[src/rtl/alarm_ringer.sv]
// ---------------------------------------------------------------------------
// alarm_ringer
//
// Alarm ringing controller that sits directly downstream of the clock/alarm
// datapath. It compares the running hh:mm BCD digits against the alarm
// setting and runs a ring / snooze / dismiss state machine. While ringing, it
// drives the 8-LED alarm bar with a rotating single-bit chase.
//
// Parameters
//   RING_SECONDS   seconds of ringing before auto-stop (1..255)
//   SNOOZE_MINUTES snooze delay in minutes (1..59)
//   MAX_SNOOZE     snoozes allowed per alarm event (0..7)
//
// Ports
//   clk                      system clock (only clock)
//   reset                    synchronous, active-high
//   sec_tick                 1 Hz one-cycle enable
//   anim_tick                one-cycle enable, LED chase step
//   hr_1/hr_0/min_1/min_0    current time, BCD 00:00..23:59
//   al_hr_1/.../al_min_0     alarm time, BCD
//   alarm_en                 alarm switch (level)
//   suppress                 blocks new triggers (stopwatch / set mode)
//   snooze_op, dismiss_op    one-pulse button strobes
//   led_alarm                LED bar, chase pattern while ringing
//   ringing                  high while in RING
//   snoozed                  high while in SNOOZE
//   snooze_time              snooze target {h1,h0,m1,m0} BCD
//
// All outputs are registered.
// ---------------------------------------------------------------------------
module alarm_ringer #(
    parameter int RING_SECONDS   = 60,
    parameter int SNOOZE_MINUTES = 5,
    parameter int MAX_SNOOZE     = 3
) (
    input  logic        clk,
    input  logic        reset,
    input  logic        sec_tick,
    input  logic        anim_tick,
    input  logic [3:0]  hr_1,
    input  logic [3:0]  hr_0,
    input  logic [3:0]  min_1,
    input  logic [3:0]  min_0,
    input  logic [3:0]  al_hr_1,
    input  logic [3:0]  al_hr_0,
    input  logic [3:0]  al_min_1,
    input  logic [3:0]  al_min_0,
    input  logic        alarm_en,
    input  logic        suppress,
    input  logic        snooze_op,
    input  logic        dismiss_op,
    output logic [7:0]  led_alarm,
    output logic        ringing,
    output logic        snoozed,
    output logic [15:0] snooze_time
);

    typedef enum logic [1:0] {
        IDLE   = 2'd0,
        RING   = 2'd1,
        SNOOZE = 2'd2
    } state_t;

    localparam logic [7:0] RING_LAST    = 8'(RING_SECONDS - 1);
    localparam logic [2:0] SNOOZE_LIMIT = 3'(MAX_SNOOZE);
    localparam logic [6:0] SNOOZE_ADD   = 7'(SNOOZE_MINUTES);

    // Two BCD digits to binary (0..99).
    function automatic logic [6:0] bcd_to_bin(input logic [3:0] tens,
                                              input logic [3:0] ones);
        logic [6:0] t7;
        t7 = 7'(tens);
        return (t7 << 3) + (t7 << 1) + 7'(ones);
    endfunction

    // Binary 0..99 to two BCD digits by repeated subtraction of ten; the
    // loop is fixed-length so it unrolls into a short compare/subtract chain.
    function automatic logic [7:0] bin_to_bcd(input logic [6:0] value);
        logic [6:0] rem;
        logic [3:0] tens;
        rem  = value;
        tens = 4'd0;
        for (int i = 0; i < 9; i++) begin
            if (rem >= 7'd10) begin
                rem  = rem - 7'd10;
                tens = tens + 4'd1;
            end
        end
        return {tens, rem[3:0]};
    endfunction

    state_t      state, state_n;
    logic        match_q;
    logic [7:0]  ring_cnt, ring_cnt_n;
    logic [7:0]  pattern, pattern_n;
    logic [2:0]  snooze_cnt, snooze_cnt_n;
    logic [15:0] snooze_time_n;
    logic [7:0]  led_n;

    logic [15:0] now_bcd;
    logic [15:0] alarm_bcd;
    logic        match;
    logic        match_rise;
    logic        at_snooze_time;

    logic [6:0]  min_bin;
    logic [6:0]  hr_bin;
    logic [6:0]  min_sum;
    logic [6:0]  min_new;
    logic [6:0]  hr_new;
    logic [15:0] snooze_calc;

    assign now_bcd        = {hr_1, hr_0, min_1, min_0};
    assign alarm_bcd      = {al_hr_1, al_hr_0, al_min_1, al_min_0};
    assign match          = (now_bcd == alarm_bcd);
    assign match_rise     = match & ~match_q;
    assign at_snooze_time = (now_bcd == snooze_time);

    // Snooze target = current time + SNOOZE_MINUTES, done in binary and
    // converted back to BCD. The minute sum never exceeds 118, so a single
    // conditional subtract of 60 is enough; hour 24 wraps to midnight.
    always_comb begin
        min_bin = bcd_to_bin(min_1, min_0);
        hr_bin  = bcd_to_bin(hr_1, hr_0);
        min_sum = min_bin + SNOOZE_ADD;
        min_new = min_sum;
        hr_new  = hr_bin;
        if (min_sum >= 7'd60) begin
            min_new = min_sum - 7'd60;
            hr_new  = hr_bin + 7'd1;
        end
        if (hr_new >= 7'd24) begin
            hr_new = 7'd0;
        end
        snooze_calc = {bin_to_bcd(hr_new), bin_to_bcd(min_new)};
    end

    // Next-state and next-datapath logic. The RING exits are ordered so that
    // dismiss beats everything, then alarm switch off, then the ring timeout,
    // and only then a snooze request. An ignored snooze (limit reached) falls
    // through to normal ringing so the chase and the second count keep going.
    // In SNOOZE a dismiss or switch-off also takes precedence over re-ringing.
    always_comb begin
        state_n       = state;
        ring_cnt_n    = ring_cnt;
        pattern_n     = pattern;
        snooze_cnt_n  = snooze_cnt;
        snooze_time_n = snooze_time;

        case (state)
            IDLE: begin
                if (match_rise && alarm_en && !suppress) begin
                    state_n      = RING;
                    ring_cnt_n   = 8'd0;
                    pattern_n    = 8'h01;
                    snooze_cnt_n = 3'd0;
                end
            end

            RING: begin
                if (dismiss_op || !alarm_en) begin
                    state_n = IDLE;
                end else if (sec_tick && (ring_cnt == RING_LAST)) begin
                    state_n = IDLE;
                end else if (snooze_op && (snooze_cnt < SNOOZE_LIMIT)) begin
                    state_n       = SNOOZE;
                    snooze_time_n = snooze_calc;
                    snooze_cnt_n  = snooze_cnt + 3'd1;
                end else begin
                    if (sec_tick) begin
                        ring_cnt_n = ring_cnt + 8'd1;
                    end
                    if (anim_tick) begin
                        pattern_n = {pattern[6:0], pattern[7]};
                    end
                end
            end

            SNOOZE: begin
                if (dismiss_op || !alarm_en) begin
                    state_n = IDLE;
                end else if (at_snooze_time) begin
                    state_n    = RING;
                    ring_cnt_n = 8'd0;
                    pattern_n  = 8'h01;
                end
            end

            default: begin
                state_n = IDLE;
            end
        endcase

        // Every alarm event starts with a fresh snooze budget.
        if (state_n == IDLE) begin
            snooze_cnt_n = 3'd0;
        end

        // Outputs are computed from the next state so that they can be
        // registered without adding a cycle of latency.
        led_n = (state_n == RING) ? pattern_n : 8'h00;
    end

    // State and datapath registers. match_q resets high so that a match
    // already present when reset is released is not seen as a rising edge.
    always_ff @(posedge clk) begin
        if (reset) begin
            state       <= IDLE;
            match_q     <= 1'b1;
            ring_cnt    <= 8'd0;
            pattern     <= 8'h00;
            snooze_cnt  <= 3'd0;
            snooze_time <= 16'h0000;
            led_alarm   <= 8'h00;
            ringing     <= 1'b0;
            snoozed     <= 1'b0;
        end else begin
            state       <= state_n;
            match_q     <= match;
            ring_cnt    <= ring_cnt_n;
            pattern     <= pattern_n;
            snooze_cnt  <= snooze_cnt_n;
            snooze_time <= snooze_time_n;
            led_alarm   <= led_n;
            ringing     <= (state_n == RING);
            snoozed     <= (state_n == SNOOZE);
        end
    end

endmodule
[config.mk]
export PLATFORM = asap7
export DESIGN_NAME = alarm_ringer
export DESIGN_NICKNAME = d
export VERILOG_FILES = /design/src/rtl/alarm_ringer.sv
export SDC_FILE = /design/constraint.sdc
export NUM_CORES = 1
export LEC_CHECK = 0
export BUFFER_PORTS_ARGS = -buffer_cell BUFx3_ASAP7_75t_R
export CAP_MARGIN = 20
export CORE_UTILIZATION = 30
export CORNER = BC
export CTS_BUF_LIST = BUFx4_ASAP7_75t_R BUFx8_ASAP7_75t_R BUFx16f_ASAP7_75t_R
export CTS_CLUSTER_DIAMETER = 40
export DETAILED_ROUTE_END_ITERATION = 6
export PLACE_DENSITY = 0.52
export SKIP_LAST_GASP = 1
export SLEW_MARGIN = 20
export SYNTH_ARGS = -nofsm -noshare
export SYNTH_HDL_FRONTEND = slang
export SYNTH_SLANG_ARGS = --single-unit
[constraint.sdc]
# times in ps, capacitances in fF
create_clock -name clk -period 1146 [get_ports clk]
set_input_delay 286.5 -clock clk [delete_from_list [all_inputs] [get_ports clk]]
set_output_delay 286.5 -clock clk [all_outputs]
set_load 10 [all_outputs]
### Yosys cells after proc, flatten, opt, wreduce, memory -nomap -nowiden

Index checks and enable logic that the tools add are counted.

| storage, ports and cells | value |
|---|---|
| flip-flop bits (word level) | 48 |
| output and inout bits | 26 |
| logic and storage cells | 176 |

| operators by class | value |
|---|---|
| add/subtract/negate cells | 43 |
| magnitude comparators | 21 |
| eq/ne operators | 15 |
| mux-type cells | 67 |
| bitwise gates (word level) | 5 |
| reduce and logical (&&, ||, !) cells | 16 |

Operator list:

| operator | number |
|---|---|
| 2-to-1 mux 7 bit | 19 |
| >= comparator 7 x 4 -> 1 bit, second input constant | 18 |
| 2-to-1 mux 8 bit | 14 |
| subtractor 7 x 4 -> 7 bit, second input constant | 16 |
| 2-to-1 mux 4 bit | 18 |
| adder 4 x 1 -> 4 bit, second input constant | 16 |
| case mux 8 bit (3 select lines) | 2 |
| equality test 16 bit | 2 |
| inequality test 2 bit, second input constant | 8 |
| adder 7 x 4 -> 7 bit | 2 |
| adder 7 x 5 -> 7 bit | 2 |
| 2-to-1 mux 2 bit | 6 |
| 2-to-1 mux 3 bit | 4 |
| adder 8 x 1 -> 8 bit, second input constant | 1 |
| equality test 8 x 6 -> 1 bit, second input constant | 1 |
| AND reduction 8 bit | 1 |
| subtractor 4 bit, second input constant | 2 |
| adder 7 x 1 -> 7 bit, second input constant | 1 |
| adder 7 x 3 -> 7 bit, second input constant | 1 |
| >= comparator 7 x 5 -> 1 bit, second input constant | 1 |
| >= comparator 7 x 6 -> 1 bit, second input constant | 1 |
| subtractor 7 x 6 -> 7 bit, second input constant | 1 |
| case mux 2 bit (3 select lines) | 1 |
| case mux 3 bit (2 select lines) | 1 |
| 16 further kinds | 28 |

### Longest topological paths before layout

Gate-level depths: netlist (run 1).

| depth | value |
|---|---|
| depth after elaboration | 25 |
| depth in mapped cells | 21 |
| depth with buffers taken out | 19 |

### Worst setup path before layout (run 1)

Ideal clock, no wire load.

| path | value |
|---|---|
| path kind | input to register |
| from | in min_1[0] |
| to | reg snooze_time[5] |
| setup time | 15.3 ps |
| data arrival time | 792.1 ps |
| data required time | 1130.7 ps |
| slack | 338.6 ps |
| cell stages on the path | 20 |
| buffers on the path | 1 |
| cells stage by stage | INVx1 > FAx1 > INVx1 > FAx1 > XOR2x2 > XOR2x2 > AO21x1 > BUFx2 > AOI21x1 > AOI21x1 > NAND3x1 > AND5x1 > NOR2x2 > AND4x1 > OR4x1 > OA211x2 > OA31x2 > NAND2x1 > AO221x1 > OA211x2 |

| between the ends | value |
|---|---|
| cells in the longest elaborated chain, start to end | 23 |
| elaborated cells on any way between the ends | 48 |

RTL lines:

| item | line | source |
|---|---|---|
| start, declared | 42 | `input logic [3:0] min_1,` |
| adder 7 x 5 -> 7 bit (*) | 73 | `return (t7 << 3) + (t7 << 1) + 7'(ones);` |
| adder 7 x 4 -> 7 bit (*) | 73 |  |
| adder 7 x 3 -> 7 bit (*) | 125 | `min_sum = min_bin + SNOOZE_ADD;` |
| subtractor 7 x 6 -> 7 bit or >= comparator 7 x 6 -> 1 bit (tied branches) | 129, 128 |  |
| 2-to-1 mux 7 bit (*) | 128 | `if (min_sum >= 7'd60) begin` |
| subtractor 7 x 4 -> 7 bit or >= comparator 7 x 4 -> 1 bit (tied branches) | 85, 84 |  |
| 2-to-1 mux 7 bit or 2-to-1 mux 1 bit (tied branches) | 84 | `if (rem >= 7'd10) begin` |
| subtractor 7 x 4 -> 7 bit, or another cell as far along | 85 | `rem = rem - 7'd10;` |
| (+7 left out) | -- |  |
| subtractor 7 x 4 -> 7 bit, or another cell as far along | 85 |  |
| 2-to-1 mux 7 bit or 2-to-1 mux 4 bit (tied branches) | 84 |  |
| subtractor 7 x 4 -> 7 bit, or another cell as far along | 85 |  |
| 2-to-1 mux 7 bit or 2-to-1 mux 4 bit (tied branches) | 84 |  |
| subtractor 7 x 4 -> 7 bit, or another cell as far along | 85 |  |
| 2-to-1 mux 7 bit or 2-to-1 mux 4 bit (tied branches) | 84 |  |
| >= comparator 7 x 4 -> 1 bit or adder 4 x 1 -> 4 bit (tied branches) | 84, 86 |  |
| 2-to-1 mux 4 bit (*) | 84 |  |
| end signal, assigned | 223 | `snooze_time <= snooze_time_n;` |
| end, declared | 55 | `output logic [15:0] snooze_time` |

Every way passes the cells marked *; elsewhere a longest branch is shown, timed or not.
A chain may end at the register's enable or synchronous reset.

### Worst setup path after layout (run 1)

| path | value |
|---|---|
| from | in min_1[2] |
| to | reg snooze_time[5] |

Same word-level chain as after synthesis.

==> reports/qor.txt, run 1 <==
CP max FO: 10
synthesized flop and latch total: 43
Post-Synthesis Cells: 492
P_leak: 45.3 nW
most common cell in the netlist: INVx1
final number of hold-violating endpoints: 0
vias in the first global route: 4,099
postcts setup bufs: 0
Fmax: 1150 MHz
area leader, netlist: DFFHQNx1
final setup fails: 0
Post-synth top cells: INVx1, AND2x2, DFFHQNx1
Flop pwr share: 18.0%
clk buf depth: 2
Clk pwr share: 10.9%
chip width: 16.0 um
placed cell area: 65.6 sq um
Max-slew headroom: 46.7%
Die Area: 256 sq um
clock slew at reported path FFs: 19 ps
row cnt: 51
async set or reset register ratio after synthesis: 0%
worst slew pin tran: 170 ps
hpwl dp: 1020 um
Detailed Routing Iterations Pass 1: 3
clk_skew: 3.63 ps
Worst Hold Path Cells: 2
global-route wire length before repair: 2010 um
crit-path most repeated cell: INVx1
max-slew violation count: 0
Yosys warning count: 1
P_int: 0.180 mW
IR drop worst, VDD: 1.14 mV
worst path buffer plus inverter count: 4
vias after detailed routing: 4,380
GRT Util Overall: 5.79%
Clock Latency Late Sink: 44 ps
Primary FF master, synth: DFFHQNx1
grt M3 use: 10.9%
Sink Count: 43
Core Footprint: 192 sq um
M2 Use GR: 14.5%
Core Util, Final: 34.6%
switching share of power: 42.3%
Seq/Total Area, Yosys: 21.3%
average wire per standard cell: 1.90 um
critical path's top delay family: adder cells
CP Depth: 17
I/O Buffers: 62
Die Span Y: 16.0 um
Startpoint Class: primary input
Syn Area/Cell: 0.120 sq um
share of cells above drive strength 1: 42.8%
critical path class: primary input to flip-flop
CP required: 1182 ps
initial drt markers: 78
RSZ-0062 raised after global routing: false
final worst-path cycle share: 76.0%
Area Growth Syn to Fin: 13.0%
Max stage delay on crit path: 125 ps
WL final: 1230 um
max_cap viols: 0
Post-Syn Area: 58.8 sq um
largest net degree at the start of global routing: 21
Routed Antenna Nets: 0
H-tree Lvls: 2
CP arrival: 907 ps
TritonCTS clock tree: done
Via density: 6.78
post-synth top area share: 21.3%
post-route design area: 66.5 sq um
RePlAce Congestion: 0.568
final setup TNS: 0 ps
minimum clock period: 870 ps
total gr overflow: 0
Combinational Power Share: 71.0%
slowest stage cell on the critical path: FAx1
Post-CTS Resized: 0
Initial Utilization: 30.7%
Post-route DRC: 0
IO Count: 66
min-delay worst type: flip-flop to flip-flop
diode count: 0
CTS Root Cell: BUFx4
CTS Hold Bufs: 0
GRT busiest layer: M2
CTS Buf Count: 5
placed cells: 638
FF-to-FF path depth: 13
top post-synthesis cells by area: DFFHQNx1, XNOR2x2, AND2x2
switching pwr: 0.132 mW
Distinct cells, synth: 43
non-filler instance count after layout: 646
M4 Use GR: 2.03%
outcome: completed
crit path cell chain: BUFx3 -> INVx1 -> FAx1 -> INVx1 -> FAx1 -> INVx1 -> AND3x1 -> AOI21x1 -> AO21x1 -> AND2x2 -> AND4x1 -> OR4x1 -> OA211x2 -> OA31x2 -> NAND2x1 -> AO221x1 -> OA211x2
nets: 588
PD cells: 4690 nW/um^2
CP endpoint kind: flip-flop
[power by group through the flow]
| stage | clock [mW] | sequential, mW | combinational [mW] |
|---|---|---|---|
| after floorplan | 0 | 0.0585 | 0.202 |
| after global placement | 0 | 0.0585 | 0.221 |
| after detailed placement | 0 | 0.0585 | 0.221 |
| after CTS | 0.0347 | 0.0562 | 0.222 |
| after global routing | 0.0362 | 0.0562 | 0.231 |
| final | 0.0341 | 0.0562 | 0.221 |
[final cells by class]
type	count	area (sq um)
fill	935	125
multi-input combinational	368	41.9
sequential	43	12.5
timing repair buffer	63	5.51
tap	102	2.97
inverter	59	2.58
clock buffer	6	0.685
clock inverter	2	0.131
tie	3	0.131
[worst reg2reg max path, delay by kind of cell (launching register included)]
kind                      cells  stage delay [ps]
AOI/OAI and AO/OA             4               92
buffers and inverters         2               23
and+or+nand+nor               6              163
DFF                           1               43
xor gates and xnor gates      1               26
[final timing paths]
check                  from             end  slack (ps)
min reg2reg   snooze_cnt[2]   snooze_cnt[2]          42
max reg2reg  snooze_time[3]     ring_cnt[7]         792
min           snooze_cnt[2]   snooze_cnt[2]          42
max                min_1[2]  snooze_time[5]         276
[cell families (layout without fill, tap and decap cells)]
kind of cell	count (synthesis)	in the layout	share of synthesized area (%)
and+or+nand+nor	179	179	28.0
AOI/OAI and AO/OA	124	124	25.2
buffers and inverters	80	130	7.36
xor gates and xnor gates	57	57	15.6
DFF	43	43	21.3
adders and majority gates	8	8	2.40
other	1	3	0.0744
[placed cells by master, fill, tap and decap left out, types with 18 or more instances in the layout]
cell	synthesis	final
NAND2x1	32	32
XNOR2x2	41	41
DFFHQNx1	43	43
INVx1	59	59
OA211x2	18	18
OR3x1	21	21
AND3x1	22	22
AO21x1	39	39
BUFx3	5	63
AND2x2	47	47
[stage by stage]
stage	setup WS, ps	hold WS (ps)	power (mW)
floorplan	339	39.1	0.260
global placement	244	40.6	0.280
detailed placement	231	41.6	0.280
CTS	280	41.8	0.313
global route	251	43.5	0.324
finish	276	42.0	0.312
[sequential cells by signal, indices dropped and copies added (netlist names)]
name and flops:
led_alarm 8, match_q 1, pattern 8, ring_cnt 8, ringing 1, snooze_cnt 3
snooze_time 13, snoozed 1
[layer usage]
layer | wire length [um] | vias up
M1 | - | 1775
M4 | 107 | 22
M7 | 0 | -
M2 | 549 | 2378
M6 | 0 | 0
M5 | 14 | 0
M3 | 559 | 205
Note: power is estimated with default switching activity, not from simulation.
==> inputs of run 2 (changes only) <==
clock period = 830 ps   (was 1146 ps; I/O delays follow)
==> run 2 against run 1 <==
  * Count of clock-buffer cells in the layout up 2
  * Core utilization up 0.17 points
  * Die area stayed put
  * Final cell count grew 0.31%
  * Flip-flop and latch count unchanged
  * Total power grew 41%
  * Setup slack worse by 160 ps
  * Sequential power increased by 38%
  * Critical endpoint unchanged
==> reports/qor.txt, run 2 (synthesis results as in run 1) <==
final setup fails: 0
commonest non-fill, non-tap cells in the layout: BUFx3, INVx1, AND2x2
CP max FO: 10
hpwl dp: 1020 um
clk buf depth: 2
largest net degree at the start of global routing: 21
CTS Hold Bufs: 0
Post-route DRC: 0
GRT busiest layer: M2
global-route wire length before repair: 2010 um
max_cap viols: 0
M2 Use GR: 14.5%
final worst-path cycle share: 86.2%
Max-slew headroom: 33.7%
diode count: 0
H-tree Lvls: 2
initial drt markers: 106
Fill cells: 907
P_leak: 45.6 nW
Max stage delay on crit path: 92 ps
I/O Buffers: 62
clk_skew: 2.71 ps
Via density: 6.70
critical path's top delay family: simple AND/OR/NAND/NOR gates
non-filler instance count after layout: 648
placed cell area: 65.8 sq um
IO Count: 66
GRT Util Overall: 5.76%
max FFs per register: 13
Detailed Routing Iterations Pass 1: 4
share of cells above drive strength 1: 43.0%
RSZ-0062 raised after global routing: false
M4 Use GR: 1.86%
crit path cell chain: BUFx3 -> INVx1 -> FAx1 -> INVx1 -> FAx1 -> XOR2x2 -> XOR2x2 -> AO21x1 -> AOI21x1 -> AOI21x1 -> NAND3x1 -> AND5x1 -> NOR2x2 -> AND4x1 -> OR4x1 -> OA211x2 -> OA31x2 -> NAND2x1 -> AO221x1 -> OA211x2
Clock Latency Late Sink: 42 ps
TritonCTS clock tree: done
clock slew at reported path FFs: 18 ps
IR drop worst, VDD: 1.55 mV
critical path class: primary input to flip-flop
total gr overflow: 0
Routed Antenna Nets: 0
worst slew pin tran: 212 ps
postcts setup bufs: 0
Initial Utilization: 30.7%
PD cells: 6570 nW/um^2
max-slew violation count: 0
average wire per standard cell: 1.91 um
CP endpoint kind: flip-flop
outcome: completed
final number of hold-violating endpoints: 0
WL final: 1240 um
Post-CTS Resized: 0
Area Growth Syn to Fin: 13.5%
min-delay worst type: flip-flop to flip-flop
CP required: 864 ps
post-route design area: 66.8 sq um
Fmax: 1400 MHz
nets: 590
Die Span Y: 16.0 um
vias after detailed routing: 4,341
CP arrival: 750 ps
worst path buffer plus inverter count: 3
minimum clock period: 716 ps
slowest stage cell on the critical path: FAx1
vias in the first global route: 4,094
placed cells: 640
chip width: 16.0 um
final setup TNS: 0 ps
CTS Root Cell: BUFx4
grt M3 use: 10.9%
RePlAce Congestion: 0.561
Die Area: 256 sq um
row cnt: 51
largest reg by FF count: snooze_time
Startpoint Class: primary input
Sink Count: 43
Core Footprint: 192 sq um
CTS Buf Count: 5
most common cell after layout, fill and taps aside: BUFx3
run 2: worst paths after layout:
path                         end  slack (ps)  cells after the start            from
hold / removal     snooze_cnt[2]          42                      2   snooze_cnt[2]
hold reg to reg    snooze_cnt[2]          42                      2   snooze_cnt[2]
setup / recovery  snooze_time[5]         114                     20        min_1[2]
setup reg to reg     ring_cnt[7]         479                     13  snooze_time[3]
run 2: power by group:
part,switching [mW],internal [mW],total [mW]
Clock,0.0249,0.0281,0.0530
Combinational,0.158,0.150,0.308
Sequential,0.0000280,0.0777,0.0777
run 2: through the flow:
step           util (%)  worst slack (ps)  total power, mW  hold slack, ps
2_1_floorplan         -               102            0.359            39.1
3_3_place_gp       34.3              74.8            0.387            40.5
3_5_place_dp       34.3              64.4            0.388            41.8
4_1_cts            34.8               114            0.439            41.9
5_1_grt            34.8              94.0            0.454            42.8
6_report           34.8               114            0.439            42.2
run 2: layer usage:
layer	up-vias	routed length, um
M7	-	0
M6	0	0
M5	0	15
M4	17	94
M3	167	562
M2	2376	568
M1	1781	-
run 2: layout make-up:
type                            count  area, sq um  area share [%]
Tie cell                            3        0.131           0.197
Tap cell                          102         2.97            4.45
Timing Repair Buffer               65         5.69            8.52
Inverter                           59         2.58            3.86
Multi-Input combinational cell    368         41.9            62.8
Sequential cell                    43         12.5            18.8
Clock buffer                        8        0.962            1.44
run 2: worst min-delay path, stage by stage (launching register included):
cell and delay [ps]:
DFFHQNx1 39, OR3x1 12, INVx1 5
==> inputs of run 3 (changes only) <==
CORE_ASPECT_RATIO = 1.1   (was not set)
==> run 3 against run 2 <==
  * Critical path depth stayed put
  * Total power fell by 1.6%
  * Fmax fell by 0.35%
  * Via count grew 1.1%
  * Combinational power about the same
  * Die area hardly changed
  * Clock skew rose by 0.47 ps
  * Core utilization shrank 0.34 points
  * First-iteration DRC count fell by 16%
  * Critical path type unchanged
  * Largest power group unchanged
==> reports/qor.txt, run 3 (synthesis results as in run 1) <==
outcome: completed
worst path buffer plus inverter count: 3
M3 wire length: 616 um
hpwl dp: 1040 um
Core Footprint: 194 sq um
TritonCTS clock tree: done
Clock Latency Late Sink: 43 ps
diode count: 0
H-tree Lvls: 2
commonest non-fill, non-tap cells in the layout: BUFx3, INVx1, AND2x2
M4 Wirelength: 120 um
Die Span Y: 16.7 um
GRT Util Overall: 5.93%
Sink Count: 43
nets: 590
Die Area: 256 sq um
max FFs per register: 13
initial drt markers: 89
clk buf depth: 2
CP required: 865 ps
I/O Buffers: 62
GRT busiest layer: M2
vias in the first global route: 4,152
postcts setup bufs: 0
most common cell after layout, fill and taps aside: BUFx3
critical path class: primary input to flip-flop
share of cells above drive strength 1: 43.0%
slowest stage cell on the critical path: FAx1
Max stage delay on crit path: 94 ps
M4 Use GR: 2.37%
Detailed Routing Iterations Pass 1: 4
average wire per standard cell: 1.93 um
Fill cells: 959
CP arrival: 753 ps
clock slew at reported path FFs: 18 ps
IO Count: 66
row cnt: 54
Fmax: 1390 MHz
global-route wire length before repair: 2010 um
max-slew violation count: 0
largest net degree at the start of global routing: 21
M2 Routed Length: 511 um
PD cells: 6470 nW/um^2
IR drop worst, VDD: 1.34 mV
final setup TNS: 0 ps
Post-CTS Resized: 0
minimum clock period: 718 ps
Initial Utilization: 30.4%
Power Total: 0.432 mW
M2 Use GR: 13.6%
final worst-path cycle share: 86.5%
crit path cell chain: BUFx3 -> INVx1 -> FAx1 -> INVx1 -> FAx1 -> XOR2x2 -> XOR2x2 -> AO21x1 -> AOI21x1 -> AOI21x1 -> NAND3x1 -> AND5x1 -> NOR2x2 -> AND4x1 -> OR4x1 -> OA211x2 -> OA31x2 -> NAND2x1 -> AO221x1 -> OA211x2
Routed Antenna Nets: 0
WL final: 1260 um
RePlAce Congestion: 0.546
Via density: 6.71
final number of hold-violating endpoints: 0
worst slew pin tran: 214 ps
vias after detailed routing: 4,388
max_cap viols: 0
CTS Hold Bufs: 0
largest reg by FF count: snooze_time
RSZ-0062 raised after global routing: false
min-delay worst type: flip-flop to flip-flop
CTS Buf Count: 5
clk_skew: 3.18 ps
final setup fails: 0
Max-slew headroom: 33.2%
CP endpoint kind: flip-flop
Area Growth Syn to Fin: 13.5%
P_leak: 45.4 nW
CP max FO: 10
Post-route DRC: 0
Startpoint Class: primary input
total gr overflow: 0
grt M3 use: 12.1%
chip width: 15.4 um
critical path's top delay family: simple AND/OR/NAND/NOR gates
CTS Root Cell: BUFx4
==> run 3: final cells by class <==
class	count	area, sq um	share of cell area, %
clock buffer	7	0.714	1.07
inverter	59	2.58	3.87
tie	3	0.131	0.197
sequential	43	12.5	18.8
clock inverter	1	0.0583	0.0874
multi-input combinational	368	41.9	62.8
tap	108	3.15	4.72
timing repair buffer	65	5.69	8.52
==> run 3: path summary, 6_finish.rpt <==
| check | from | endpoint | slack (ps) | cells past startpoint |
|---|---|---|---|---|
| max | min_1[2] | snooze_time[5] | 112 | 20 |
| min reg2reg | snooze_cnt[2] | snooze_cnt[2] | 42 | 2 |
| max reg2reg | snooze_time[3] | ring_cnt[7] | 478 | 13 |
| min | snooze_cnt[2] | snooze_cnt[2] | 42 | 2 |
==> run 3: worst reg2reg max path: stages (launching register included) <==
cell and delay, ps:
DFFHQNx1 43, INVx1 15, AO22x1 23, AO221x1 21, OR5x1 32, OR3x1 25, OR4x1 28, INVx1 9
OAI21x1 19, AO21x1 29, OR3x1 34, OR3x1 28, XOR2x2 26, AND2x2 14
==> run 3: routing by layer <==
layer / part of all wire (%) / vias to the layer above
M1: - / 1779
M2: 40 / 2389
M3: 49 / 200
M4: 9.5 / 20
M5: 1.1 / 0
M6: 0 / 0
M7: 0 / -
==> run 3: stage by stage <==
stage	hold slack (ps)	instance area [sq um]	setup WS, ps	instances	util, %
finish	41.6	66.8	112	654	34.5
global route	44.2	66.8	92.8	654	34.5
CTS	41.8	66.8	115	654	34.5
global placement	40.5	66.0	73.8	646	34.1
detailed placement	41.2	66.0	65.3	646	34.1
floorplan	39.1	58.9	102	494	-
==> run 3: power by group <==
| group | switching, mW | leakage, nW | internal, mW |
|---|---|---|---|
| logic | 0.158 | 37.7 | 0.150 |
| clock network | 0.0251 | 0.565 | 0.0206 |
| registers | 0.0000210 | 7.08 | 0.0777 |
| total | 0.183 | 45.4 | 0.249 |
